[src/rtl/gb_bus_responder.sv]
// gb_bus_responder: sm83 bus responder with HRAM, IE/IF, OAM DMA engine and external pass-through
module gb_bus_responder #(
   parameter int DMA_LEN = 160,
   parameter int IRQ_N = 5
) (
   input  logic             clk,
   input  logic             reset,
   input  logic [15:0]      cpu_addr,
   input  logic [7:0]       cpu_wdata,
   input  logic             cpu_write,
   output logic [7:0]       cpu_rdata,
   output logic [15:0]      ext_addr,
   output logic [7:0]       ext_wdata,
   output logic             ext_write,
   input  logic [7:0]       ext_rdata,
   output logic [7:0]       oam_addr,
   output logic [7:0]       oam_wdata,
   output logic             oam_write,
   input  logic [IRQ_N-1:0] irq_req,
   input  logic [IRQ_N-1:0] irq_clr,
   output logic             irq_pending,
   output logic             dma_active
);
   localparam logic [7:0] LAST = 8'(DMA_LEN - 1);
   logic [7:0] hram [128];
   logic [7:0] ie, dma_reg, rd, rd_nxt, if_rd, src_hi, cnt, pipe_cnt;
   logic [IRQ_N-1:0] if_r, if_nxt;
   logic running, pipe_valid, src_ext;
   logic is_if, is_dma, is_ie, is_hram, is_ext;

   assign is_if = cpu_addr == 16'hFF0F;
   assign is_dma = cpu_addr == 16'hFF46;
   assign is_ie = cpu_addr == 16'hFFFF;
   assign is_hram = cpu_addr[15:7] == 9'h1FF && !is_ie;
   assign is_ext = !(is_if || is_dma || is_ie || is_hram);

   assign ext_addr = running ? {src_hi, cnt} : cpu_addr;
   assign ext_wdata = cpu_wdata;
   assign ext_write = cpu_write && is_ext && !running;
   assign cpu_rdata = src_ext ? ext_rdata : rd;
   assign oam_addr = pipe_cnt;
   assign oam_wdata = ext_rdata;
   assign oam_write = pipe_valid;
   assign dma_active = running || pipe_valid;
   assign irq_pending = |(ie[IRQ_N-1:0] & if_r);

   // IF next value (write, then clear, then request wins) and internal read mux
   always_comb begin
      if_rd = 8'hFF;
      if_rd[IRQ_N-1:0] = if_r;
      if_nxt = (cpu_write && is_if) ? cpu_wdata[IRQ_N-1:0] : if_r;
      if_nxt = (if_nxt & ~irq_clr) | irq_req;
      rd_nxt = is_hram ? hram[cpu_addr[6:0]] : is_ie ? ie : is_if ? if_rd : is_dma ? dma_reg : 8'hFF;
   end

   // HRAM storage, no reset
   always_ff @(posedge clk) begin
      if (cpu_write && is_hram) hram[cpu_addr[6:0]] <= cpu_wdata;
   end

   // Register file and one-cycle read pipeline; external reads during DMA return 0xFF
   always_ff @(posedge clk) begin
      if (reset) begin
         ie <= 8'h00;
         if_r <= '0;
         dma_reg <= 8'hFF;
         rd <= 8'hFF;
         src_ext <= 1'b0;
      end else begin
         if (cpu_write && is_ie) ie <= cpu_wdata;
         if (cpu_write && is_dma) dma_reg <= cpu_wdata;
         if_r <= if_nxt;
         rd <= rd_nxt;
         src_ext <= is_ext && !running;
      end
   end

   // DMA engine: issue {src_hi,cnt} each cycle, write previous read into OAM one cycle later
   always_ff @(posedge clk) begin
      if (reset) begin
         running <= 1'b0;
         cnt <= 8'h00;
         src_hi <= 8'h00;
         pipe_valid <= 1'b0;
         pipe_cnt <= 8'h00;
      end else begin
         pipe_valid <= running;
         pipe_cnt <= cnt;
         if (cpu_write && is_dma) begin
            src_hi <= cpu_wdata;
            cnt <= 8'h00;
            running <= 1'b1;
         end else if (running) begin
            cnt <= (cnt == LAST) ? 8'h00 : cnt + 8'h01;
            running <= cnt != LAST;
         end
      end
   end
endmodule

[config.mk]
export PLATFORM = ihp-sg13g2
export DESIGN_NAME = gb_bus_responder
export DESIGN_NICKNAME = d
export VERILOG_FILES = /design/src/rtl/gb_bus_responder.sv
export SDC_FILE = /design/constraint.sdc
export NUM_CORES = 1
export LEC_CHECK = 0
export BUFFER_PORTS_ARGS = -buffer_cell sg13g2_buf_2
export CAP_MARGIN = 40
export CORE_MARGIN = 22
export CORE_UTILIZATION = 61
export DETAILED_ROUTE_END_ITERATION = 16
export PLACE_DENSITY = 0.85
export SYNTH_ARGS = -nofsm -noshare
export SYNTH_HDL_FRONTEND = slang
export SYNTH_SLANG_ARGS = --single-unit
[constraint.sdc]
create_clock -name clk -period 2.4 [get_ports clk]
set_clock_uncertainty 0.1 [all_clocks]
set_input_delay 0 -clock clk [delete_from_list [all_inputs] [get_ports clk]]
set_output_delay 0 -clock clk [all_outputs]
set_load 0.02 [all_outputs]
[ihp-sg13g2_excerpts/config.mk]
# From ihp-sg13g2/config.mk (excerpt)
# The design's config.mk overrides what is set with ?=.
export DONT_USE_CELLS += \
sg13g2_lgcp_1 \
sg13g2_sighold \
sg13g2_slgcp_1 \
sg13g2_dfrbp_2
export MIN_ROUTING_LAYER    ?= Metal2
export MAX_ROUTING_LAYER    ?= Metal5
[ihp-sg13g2_excerpts/tech.lef]
# From ihp-sg13g2/lef/sg13g2_tech.lef (excerpt)
LAYER Metal2
  TYPE ROUTING ;
  DIRECTION VERTICAL ;
  PITCH 0.48 ;
  WIDTH 0.20 ;
END Metal2
LAYER Metal3
  TYPE ROUTING ;
  DIRECTION HORIZONTAL ;
  PITCH 0.42 ;
  WIDTH 0.20 ;
END Metal3
LAYER Metal4
  TYPE ROUTING ;
  DIRECTION VERTICAL ;
  PITCH 0.48 ;
  WIDTH 0.20 ;
END Metal4
LAYER Metal5
  TYPE ROUTING ;
  DIRECTION HORIZONTAL ;
  PITCH 0.42 ;
  WIDTH 0.20 ;
END Metal5
# From ihp-sg13g2/lef/sg13g2_stdcell.lef (excerpt)
SITE CoreSite
  CLASS CORE ;
  SIZE 0.48 BY 3.78 ;
END CoreSite
[ihp-sg13g2_excerpts/setRC.tcl]
# From ihp-sg13g2/setRC.tcl (excerpt)
# Resistance in kohm and capacitance in pF, per um of wire. Final timing uses extracted values instead.
set_layer_rc -layer Metal2 -resistance 2.53519E-03 -capacitance 1.69121E-04
set_layer_rc -layer Metal3 -resistance 1.54329E-03 -capacitance 1.82832E-04
set_layer_rc -layer Metal4 -resistance 6.31424E-04 -capacitance 1.66454E-04
set_layer_rc -layer Metal5 -resistance 6.84051E-04 -capacitance 8.57431E-05
set_wire_rc -signal -resistance 2.07259E-03 -capacitance 1.73072E-04
set_wire_rc -clock -resistance 2.48603E-03 -capacitance 1.44812E-04
[ihp-sg13g2_excerpts/cells.lib]
/* An excerpt, not the whole library; the values are those that the flow read. It holds, for a
   selection of cell families, the type with the most total area after synthesis. Some cells of the
   worst setup path after synthesis are included. Some of that path's arcs have their delay table,
   in full. Everything else is left out. */
/* ihp-sg13g2/lib/sg13g2_stdcell_typ_1p20V_25C.lib */
library (sg13g2_stdcell_typ_1p20V_25C) {
  delay_model : table_lookup;
  capacitive_load_unit (1,pf);
  leakage_power_unit : "1pW";
  time_unit : "1ns";
  voltage_unit : "1V";
  nom_temperature : 25;
  nom_voltage : 1.2;
  operating_conditions (sg13g2_stdcell_typ_1p20V_25C) {
    process : 1;
    temperature : 25;
    voltage : 1.2;
  }
  lu_table_template (TIMING_DELAY_7x7ds1) {
    variable_1 : input_net_transition;
    variable_2 : total_output_net_capacitance;
  }
  cell (sg13g2_buf_8) {
    area : 23.5872;
    cell_leakage_power : 692.69;
    pin (X) {
      direction : "output";
      function : "A";
      timing () {
        related_pin : "A";
        timing_sense : positive_unate;
        timing_type : combinational;
        cell_fall (TIMING_DELAY_7x7ds1) {
          index_1 ("0.0186, 0.0966, 0.174, 0.3294, 0.6408, 1.263, 2.5074");
          index_2 ("0.001, 0.1872, 0.312, 0.5184, 0.864, 1.44, 2.4");
          values ( \
            "0.0630408, 0.128584, 0.164302, 0.222447, 0.319423, 0.480942, 0.749679", \
            "0.100198, 0.166951, 0.202729, 0.260967, 0.357986, 0.519298, 0.787991", \
            "0.124937, 0.193854, 0.229647, 0.287936, 0.384826, 0.546217, 0.814808", \
            "0.160674, 0.234479, 0.270332, 0.328381, 0.425315, 0.58644, 0.855168", \
            "0.209615, 0.292884, 0.329405, 0.386781, 0.483137, 0.643491, 0.912004", \
            "0.270826, 0.368124, 0.405768, 0.465241, 0.5607, 0.720198, 0.98756", \
            "0.347584, 0.465706, 0.509064, 0.569767, 0.666411, 0.82741, 1.09411" \
          );
        }
      }
    }
    pin (A) {
      direction : "input";
      capacitance : 0.00856578;
    }
  }
  cell (sg13g2_dfrbpq_1) {
    area : 48.9888;
    cell_leakage_power : 510.516;
    pin (Q) {
      direction : "output";
      function : "IQ";
    }
    pin (CLK) {
      direction : "input";
      capacitance : 0.00276968;
    }
    pin (D) {
      direction : "input";
      capacitance : 0.00141962;
    }
    pin (RESET_B) {
      direction : "input";
      capacitance : 0.00508666;
    }
    ff (IQ,IQN) {
      clear : "RESET_B'";
      clocked_on : "CLK";
      next_state : "D";
    }
  }
  cell (sg13g2_mux2_1) {
    area : 18.144;
    cell_leakage_power : 246.339;
    pin (X) {
      direction : "output";
      function : "(!S*A0)+(S*A1)";
    }
    pin (A0) {
      direction : "input";
      capacitance : 0.00278055;
    }
    pin (A1) {
      direction : "input";
      capacitance : 0.00288461;
    }
    pin (S) {
      direction : "input";
      capacitance : 0.00505031;
    }
  }
  cell (sg13g2_nand3_1) {
    area : 9.072;
    pin (Y) {
      direction : "output";
      function : "!(A*B*C)";
      timing () {
        related_pin : "C";
        timing_sense : negative_unate;
        timing_type : combinational;
        cell_fall (TIMING_DELAY_7x7ds1) {
          index_1 ("0.0186, 0.0966, 0.174, 0.3294, 0.6408, 1.263, 2.5074");
          index_2 ("0.001, 0.0234, 0.039, 0.0648, 0.108, 0.18, 0.3");
          values ( \
            "0.0571511, 0.192513, 0.285443, 0.439264, 0.696317, 1.12471, 1.839", \
            "0.0828929, 0.223763, 0.317191, 0.471129, 0.728545, 1.15743, 1.87152", \
            "0.099889, 0.250183, 0.344842, 0.499122, 0.756678, 1.18554, 1.8998", \
            "0.123249, 0.295429, 0.395541, 0.55316, 0.811579, 1.24064, 1.95658", \
            "0.153729, 0.37037, 0.482429, 0.65214, 0.919915, 1.35218, 2.06685", \
            "0.191117, 0.4857, 0.621321, 0.817591, 1.11162, 1.56554, 2.29138", \
            "0.248953, 0.650458, 0.832689, 1.07665, 1.42319, 1.93123, 2.70611" \
          );
        }
      }
    }
    pin (A) {
      direction : "input";
      capacitance : 0.00287977;
    }
    pin (B) {
      direction : "input";
      capacitance : 0.00300949;
    }
    pin (C) {
      direction : "input";
      capacitance : 0.00297917;
    }
  }
  cell (sg13g2_nor2_2) {
    area : 10.8864;
    pin (Y) {
      direction : "output";
      function : "!(A+B)";
      timing () {
        related_pin : "A";
        timing_sense : negative_unate;
        timing_type : combinational;
        cell_rise (TIMING_DELAY_7x7ds1) {
          index_1 ("0.0186, 0.0966, 0.174, 0.3294, 0.6408, 1.263, 2.5074");
          index_2 ("0.001, 0.0234, 0.039, 0.0648, 0.108, 0.18, 0.3");
          values ( \
            "0.0393946, 0.106203, 0.15156, 0.226241, 0.351065, 0.55913, 0.905332", \
            "0.0627281, 0.136898, 0.183051, 0.258155, 0.383367, 0.591488, 0.938075", \
            "0.0745904, 0.16073, 0.209575, 0.286174, 0.411712, 0.620061, 0.966714", \
            "0.0886413, 0.198483, 0.254663, 0.338018, 0.468399, 0.678387, 1.02547", \
            "0.103554, 0.253653, 0.325128, 0.424193, 0.570256, 0.792368, 1.14477", \
            "0.12346, 0.326083, 0.422011, 0.551189, 0.728166, 0.984079, 1.36435", \
            "0.151259, 0.4223, 0.551574, 0.725507, 0.961217, 1.27751, 1.72753" \
          );
        }
      }
    }
    pin (A) {
      direction : "input";
      capacitance : 0.00580332;
    }
    pin (B) {
      direction : "input";
      capacitance : 0.00560432;
    }
  }
}
---- Word level (Yosys, flattened, before mapping) ----
Memory sizes are Yosys's and may differ from the RTL's.
Cells that the tools add are included.
operators by class
  equality and inequality tests ........... 6
  add/subtract/negate cells ............... 1
  reduce and logical (&&, ||, !) cells .... 17
  bitwise operators ....................... 4
  mux-type cells .......................... 12
operators with widths
  kind                                                            count
  16-bit equality test (second input constant)                    3
  8-bit two-way mux                                               6
  16-bit two-way mux                                              1
  5-bit bitwise AND                                               2
  9-bit equality test (second input constant)                     1
  8-bit by 1-bit adder with 8-bit output (second input constant)  1
  8-bit equality test (second input constant)                     1
  1-bit logical AND                                               8
  8-bit inequality test (second input constant)                   1
  5-bit two-way mux                                               1
  5-bit inverter                                                  1
  5-bit bitwise OR                                                1
  5-bit OR reduction                                              1
  1-bit logical OR                                                4
  1-bit two-way mux                                               4
  1-bit zero test                                                 3
  2-bit OR reduction                                              1
storage, ports and cells
  logic and storage cells ................. 51
  bits of input ports ..................... 45
  RAM bits ................................ 1024
  register bits ........................... 56
  memories ................................ 1
  output and inout bits ................... 52
memory list
  memory  words  bits a word  rd ports  clocked after memory_dff  write ports  line  text
  hram    128    8            1         0                         1            25    logic [7:0] hram [128];

---- Longest topological paths before layout ----
  word-level depth ........................ 7
  mapped depth ............................ 14
  gate-level depth less buffers ........... 7

---- Worst setup path before layout ----
No wires, ideal clock.
  kind .................................... input -> register
  from .................................... input cpu_addr[15]
  to ...................................... memory hram[117][7]
  arrival time ............................ 1140 ps
  cell stages on the path ................. 13
  path slack .............................. 1042 ps
  path buffers ............................ 6
  data required time ...................... 2182 ps
  cells stage by stage .................... and4_1 > buf_4 > nand3_1 > buf_4 > nor2_2 > nand3_1 > buf_4 > nor2_2 > buf_8 > buf_16 > nand2_2 > buf_8 > mux2_1
on the way
  cells in the longest elaborated chain, start to end .. 6
  elaborated cells on any way between the ends .. 7
RTL lines
  what                                         line  text
  start: declaration                           8     input logic [15:0] cpu_addr,
  16-bit equality test                         33    assign is_ie = cpu_addr == 16'hFFFF;
  1-bit zero test                              34    assign is_hram = cpu_addr[15:7] == 9'h1FF && !is_ie;
  1-bit logical AND (*)                        34
  1-bit logical AND (*)                        58    if (cpu_write && is_hram) hram[cpu_addr[6:0]] <= cpu_wdata;
  1-bit two-way mux (*)                        58
  1-bit two-way mux (not written as such) (*)  58
  end: declaration                             25
Every way passes the cells marked *; elsewhere a longest branch is shown, timed or not.

---- Worst setup path in the final report ----
  from .................................... input cpu_addr[4]
  to ...................................... register if_r[4]
on the way
  cells in the longest elaborated chain, start to end .. 5
RTL lines
  what                    line  text
  16-bit equality test    31    assign is_if = cpu_addr == 16'hFF0F;
  1-bit logical AND       51    if_nxt = (cpu_write && is_if) ? cpu_wdata[IRQ_N-1:0] : if_r;
  5-bit two-way mux       51
  5-bit bitwise AND       52    if_nxt = (if_nxt & ~irq_clr) | irq_req;
  5-bit bitwise OR        52
  end signal: assignment  72    if_r <= if_nxt;
  end: declaration        27    logic [IRQ_N-1:0] if_r, if_nxt;
No other way between the ends.
A chain may end at the register's enable or synchronous reset.

---- Use of the excerpt's cells after synthesis ----
cells by type
  cell                           count  area (sq um)
  dfrbpq_1                       1072   52516.0
  mux2_1                         1213   22008.7
  buf_8                          118    2783.3
  nor2_2                         53     577.0
  nand3_1                        41     372.0
  types not in the excerpt (33)  1486   16739.4
  total                          3983   94996.2

---- Slew, load and delay along the worst setup path after synthesis ----
No wires, ideal clock.
launch
  kind .................................... input -> register
  arrival at the input port ............... 0.0000 ns
arcs
  cell     arc     transitions   slew at the input (ns)  output load (pF)  cell delay (ns)  output arrival (ns)
  and4_1   D -> X  rise -> rise  0.0000                  0.0039            0.1436           0.1436
  buf_4    A -> X  rise -> rise  0.0419                  0.0122            0.0924           0.2360
  nand3_1  C -> Y  rise -> fall  0.0307                  0.0036            0.0766           0.3126
  buf_4    A -> X  fall -> fall  0.0587                  0.0257            0.0989           0.4116
  nor2_2   A -> Y  fall -> rise  0.0355                  0.0062            0.0603           0.4718
  nand3_1  C -> Y  rise -> fall  0.0460                  0.0036            0.0818           0.5536
  buf_4    A -> X  fall -> fall  0.0574                  0.0227            0.0962           0.6499
  nor2_2   A -> Y  fall -> rise  0.0333                  0.0087            0.0673           0.7171
  buf_8    A -> X  rise -> rise  0.0665                  0.0325            0.0915           0.8087
  buf_16   A -> X  rise -> rise  0.0316                  0.0568            0.0734           0.8820
  nand2_2  A -> Y  rise -> fall  0.0286                  0.0084            0.0472           0.9292
  buf_8    A -> X  fall -> fall  0.0436                  0.0400            0.0888           1.0180
  mux2_1   S -> X  fall -> rise  0.0312                  0.0014            0.1222           1.1402
end of the path
  arrival time ............................ 1.1402 ns
  data required time ...................... 2.1822 ns
  path slack .............................. 1.0420 ns

==> results.yml <==
outcome:
  status: "finished, violations left"
  failed_checks: "fanout limit, setup timing"
worst_setup_path:
  worst_setup_path_start_kind: "input port"
  timing.rr.start: "hram[36][5]"
  arrival_ns: 2.60
  r2r_end: "rd[5]"
  worstPathMaxFanout: 6
  startpoint: "cpu_addr[4]"
  critical_path_class: "input port to flop"
  worstPathRequired_ns: 2.60
  cp-end-kind: "flop"
  reg2reg_depth: 8
  r2r_slack_ns: 0.41
sta:
  clock.fmax_mhz: 416.0
  fin_crit_ns: 2.404
  slew_viol_final: 0
  rsz0062_at_grt: "no"
  tns_ns: -0.003741
  post-route-period-util: 1.002
  drv_fanout: 1
  worstMarginPinSlew_ns: 0.7347
  max-slew-margin-rel: 0.7070
  setup_slack_ns: -0.003741
  setup_viol: 1
  hold_violations: 0
placement:
  io_buffers: 96
  place_congestion: 0.5482
  dp_hpwl_mm: 159.9
clocking:
  clockBufferDepth: 4
  cts.sinks: 1072
  cts.reportedPaths.clkPinSlew_ns: 0.03
  cts_buffers: 183
  htree_levels: 5
  root_buffer: "buf_16"
  cts_tree: "built"
  clk_latency_ns: 0.42
finish:
  n_antenna_cell: 0
  area_delta_synth_final_pct: 16.81
  fillers: 5964
  fin_nets: 5491
  largest_reg_flops: 1016
  drive_above_1_share: 0.09394
route:
  drt_iter0_drc: 3295
  wl_per_cell_um: 40.63
  wirelength_mm: 221.4
  vias: 36740
  drt-vias-per-instance: 6.741
  ant_nets: 0
  dr.pass1.iters: 5
  drc_errors: 0
hold_path:
  min_path_cells: 2
  min_from: "ext_rdata[1]"
  hold_class: "input port to primary output"
  hold_end: "oam_wdata[1]"
grt:
  antenna_found_initial: 2
  grt_pass1_wl_mm: 315.7
  grt_max_degree: 17
  overflow: 0
  grt_use_total: 0.1461
  grt_pass1_vias: 37110
synth:
  synth_top_area_frac: 0.5528
  yosys_warnings: 2
  synthCells: 3983
  netlist_area_mm2: 0.09500
  yosysUniqueCellTypes: 38
  synth_flop_cell: "dfrbpq_1"
  synth_top_cell_by_area: "dfrbpq_1"
  avgSynthCellArea_um2: 23.85
  ys_top_cells_by_area: "dfrbpq_1 55%, mux2_1 23%, mux4_1 3.1%"
  synth-seq-cells: 1072
  ys_seq_area_frac: 0.5528
floorplan:
  die-height_um: 438.6
  rows: 104
  core_mm2: 0.1551
  tapCellCount: 0
  design.die.area_mm2: 0.1924
  start_util: 0.6125
  pin_count: 97
  die_x_um: 438.6
power:
  vdd_drop_max_v: 0.009848
  leakage_uw: 3.627
  powerDensity_mw_per_mm2: 386.6
  power.total_uw: 42900
job:
  cap_violations: 0
==> layer usage <==
layer   routed length (µm)  vias up  track usage  part of all wire
Metal2              103600    17580       0.3458              0.47
Metal1                   -    17100            -                 -
Metal5                1399        -     0.001752            0.0063
Metal3               99410     1965       0.2359              0.45
Metal4               16980       92      0.01234             0.077
==> power breakdown <==
part / internal, µW / switching (µW)
Sequential: 24200 / 7.08
Combinational: 485 / 1080
Clock: 11500 / 5700
==> worst max-delay path, cell delays in order <==
cell           delay [ns]
dlygate4sd3_1        0.42
buf_2                0.17
nor2b_1              0.29
nand2_2              0.25
or4_1                0.35
mux2_1               0.18
a21oi_1              0.06
dlygate4sd3_1        0.39
nor2_1               0.09
dlygate4sd3_1        0.39
==> how the worst max path moves through the flow <==
stage,end,slack [ns],depth (start not counted)
floorplan,hram[117][7],1.04,13
global placement,rd[2],-0.16,12
detailed placement,rd[2],-0.18,12
CTS,if_r[1],0.11,10
global route,if_r[1],0.05,10
finish,if_r[4],-0.004,10
==> cell usage after synthesis (2+ instances only) <==
cell type	count
a21o_1	19
a21oi_1	111
a221oi_1	106
a22oi_1	152
and2_1	24
and3_1	4
and4_1	7
buf_1	196
buf_16	3
buf_2	76
buf_4	113
buf_8	118
dfrbpq_1	1072
inv_1	25
mux2_1	1213
mux4_1	78
nand2_1	144
nand2_2	31
nand2b_1	36
nand3_1	41
nand3b_1	6
nand4_1	22
nor2_1	109
nor2_2	53
nor2b_1	29
nor3_1	14
nor4_1	12
o21ai_1	146
or2_1	9
or4_1	2
xnor2_1	2
xor2_1	4
==> through the flow <==
stage / cell area, µm² / cells / hold WS, ns / setup slack, ns / util
6_report: 111000 / 5450 / 0.05746 / -0.003741 / 0.7154
5_1_grt: 111000 / 5450 / 0.06622 / 0.05471 / 0.7154
4_1_cts: 111000 / 5450 / 0.007173 / 0.1108 / 0.7154
3_5_place_dp: 101600 / 5215 / 0.05209 / -0.1802 / 0.6553
3_3_place_gp: 101600 / 5215 / 0.05074 / -0.1629 / 0.6553
2_1_floorplan: 102800 / 5054 / -0.008600 / 1.042 / -
==> cells by family after synthesis <==
| family | after synthesis | synth area share |
|---|---|---|
| multiplexers | 1291 | 0.2630 |
| flip-flops | 1072 | 0.5528 |
| AND/OR/NAND/NOR | 547 | 0.05084 |
| AO/OA/AOI/OAI | 534 | 0.06064 |
| buffers and inverters | 532 | 0.07174 |
| XOR/XNOR | 6 | 0.0009168 |
| other | 1 | 0.00007640 |
==> cell usage in the layout (no fill, tap or decap), drive strengths merged <==
cell,synthesis,layout
nand2,175,175
and2,24,24
nand3b,6,6
a221oi,106,106
xnor2,2,2
mux2,1213,1213
xor2,4,4
nor2b,30,30
tiehi,1,1072
nand2b,36,36
or4,2,2
a21o,19,19
dlygate4sd3,0,46
nand4,22,22
and3,4,4
inv,26,26
mux4,78,78
or3,1,1
o21ai,146,146
nor2,162,162
buf,506,856
a22oi,152,152
dfrbpq,1072,1072
nor4,13,13
and4,7,7
a21oi,111,111
nand3,41,41
nor3,15,15
or2,9,9
==> area by class of cell <==
type	count	area, µm²	area share
Clock buffer	189	8573	0.07725
Sequential cell	1072	52520	0.4732
Multi-Input combinational cell	2378	35670	0.3214
Tie cell	1072	7780	0.07011
Timing Repair Buffer	713	6291	0.05669
Inverter	26	143.3	0.001292
==> timing repair <==
item / 4_1_cts / 5_1_grt
setup endpoints to repair: 0 / 5
setup buffers: 0 / 0
hold buffers: 46 / 0
resized for setup: 0 / 1
endpoints found under the hold margin: 227 / 0
No activity file was read; power rests on OpenSTA's default activity.
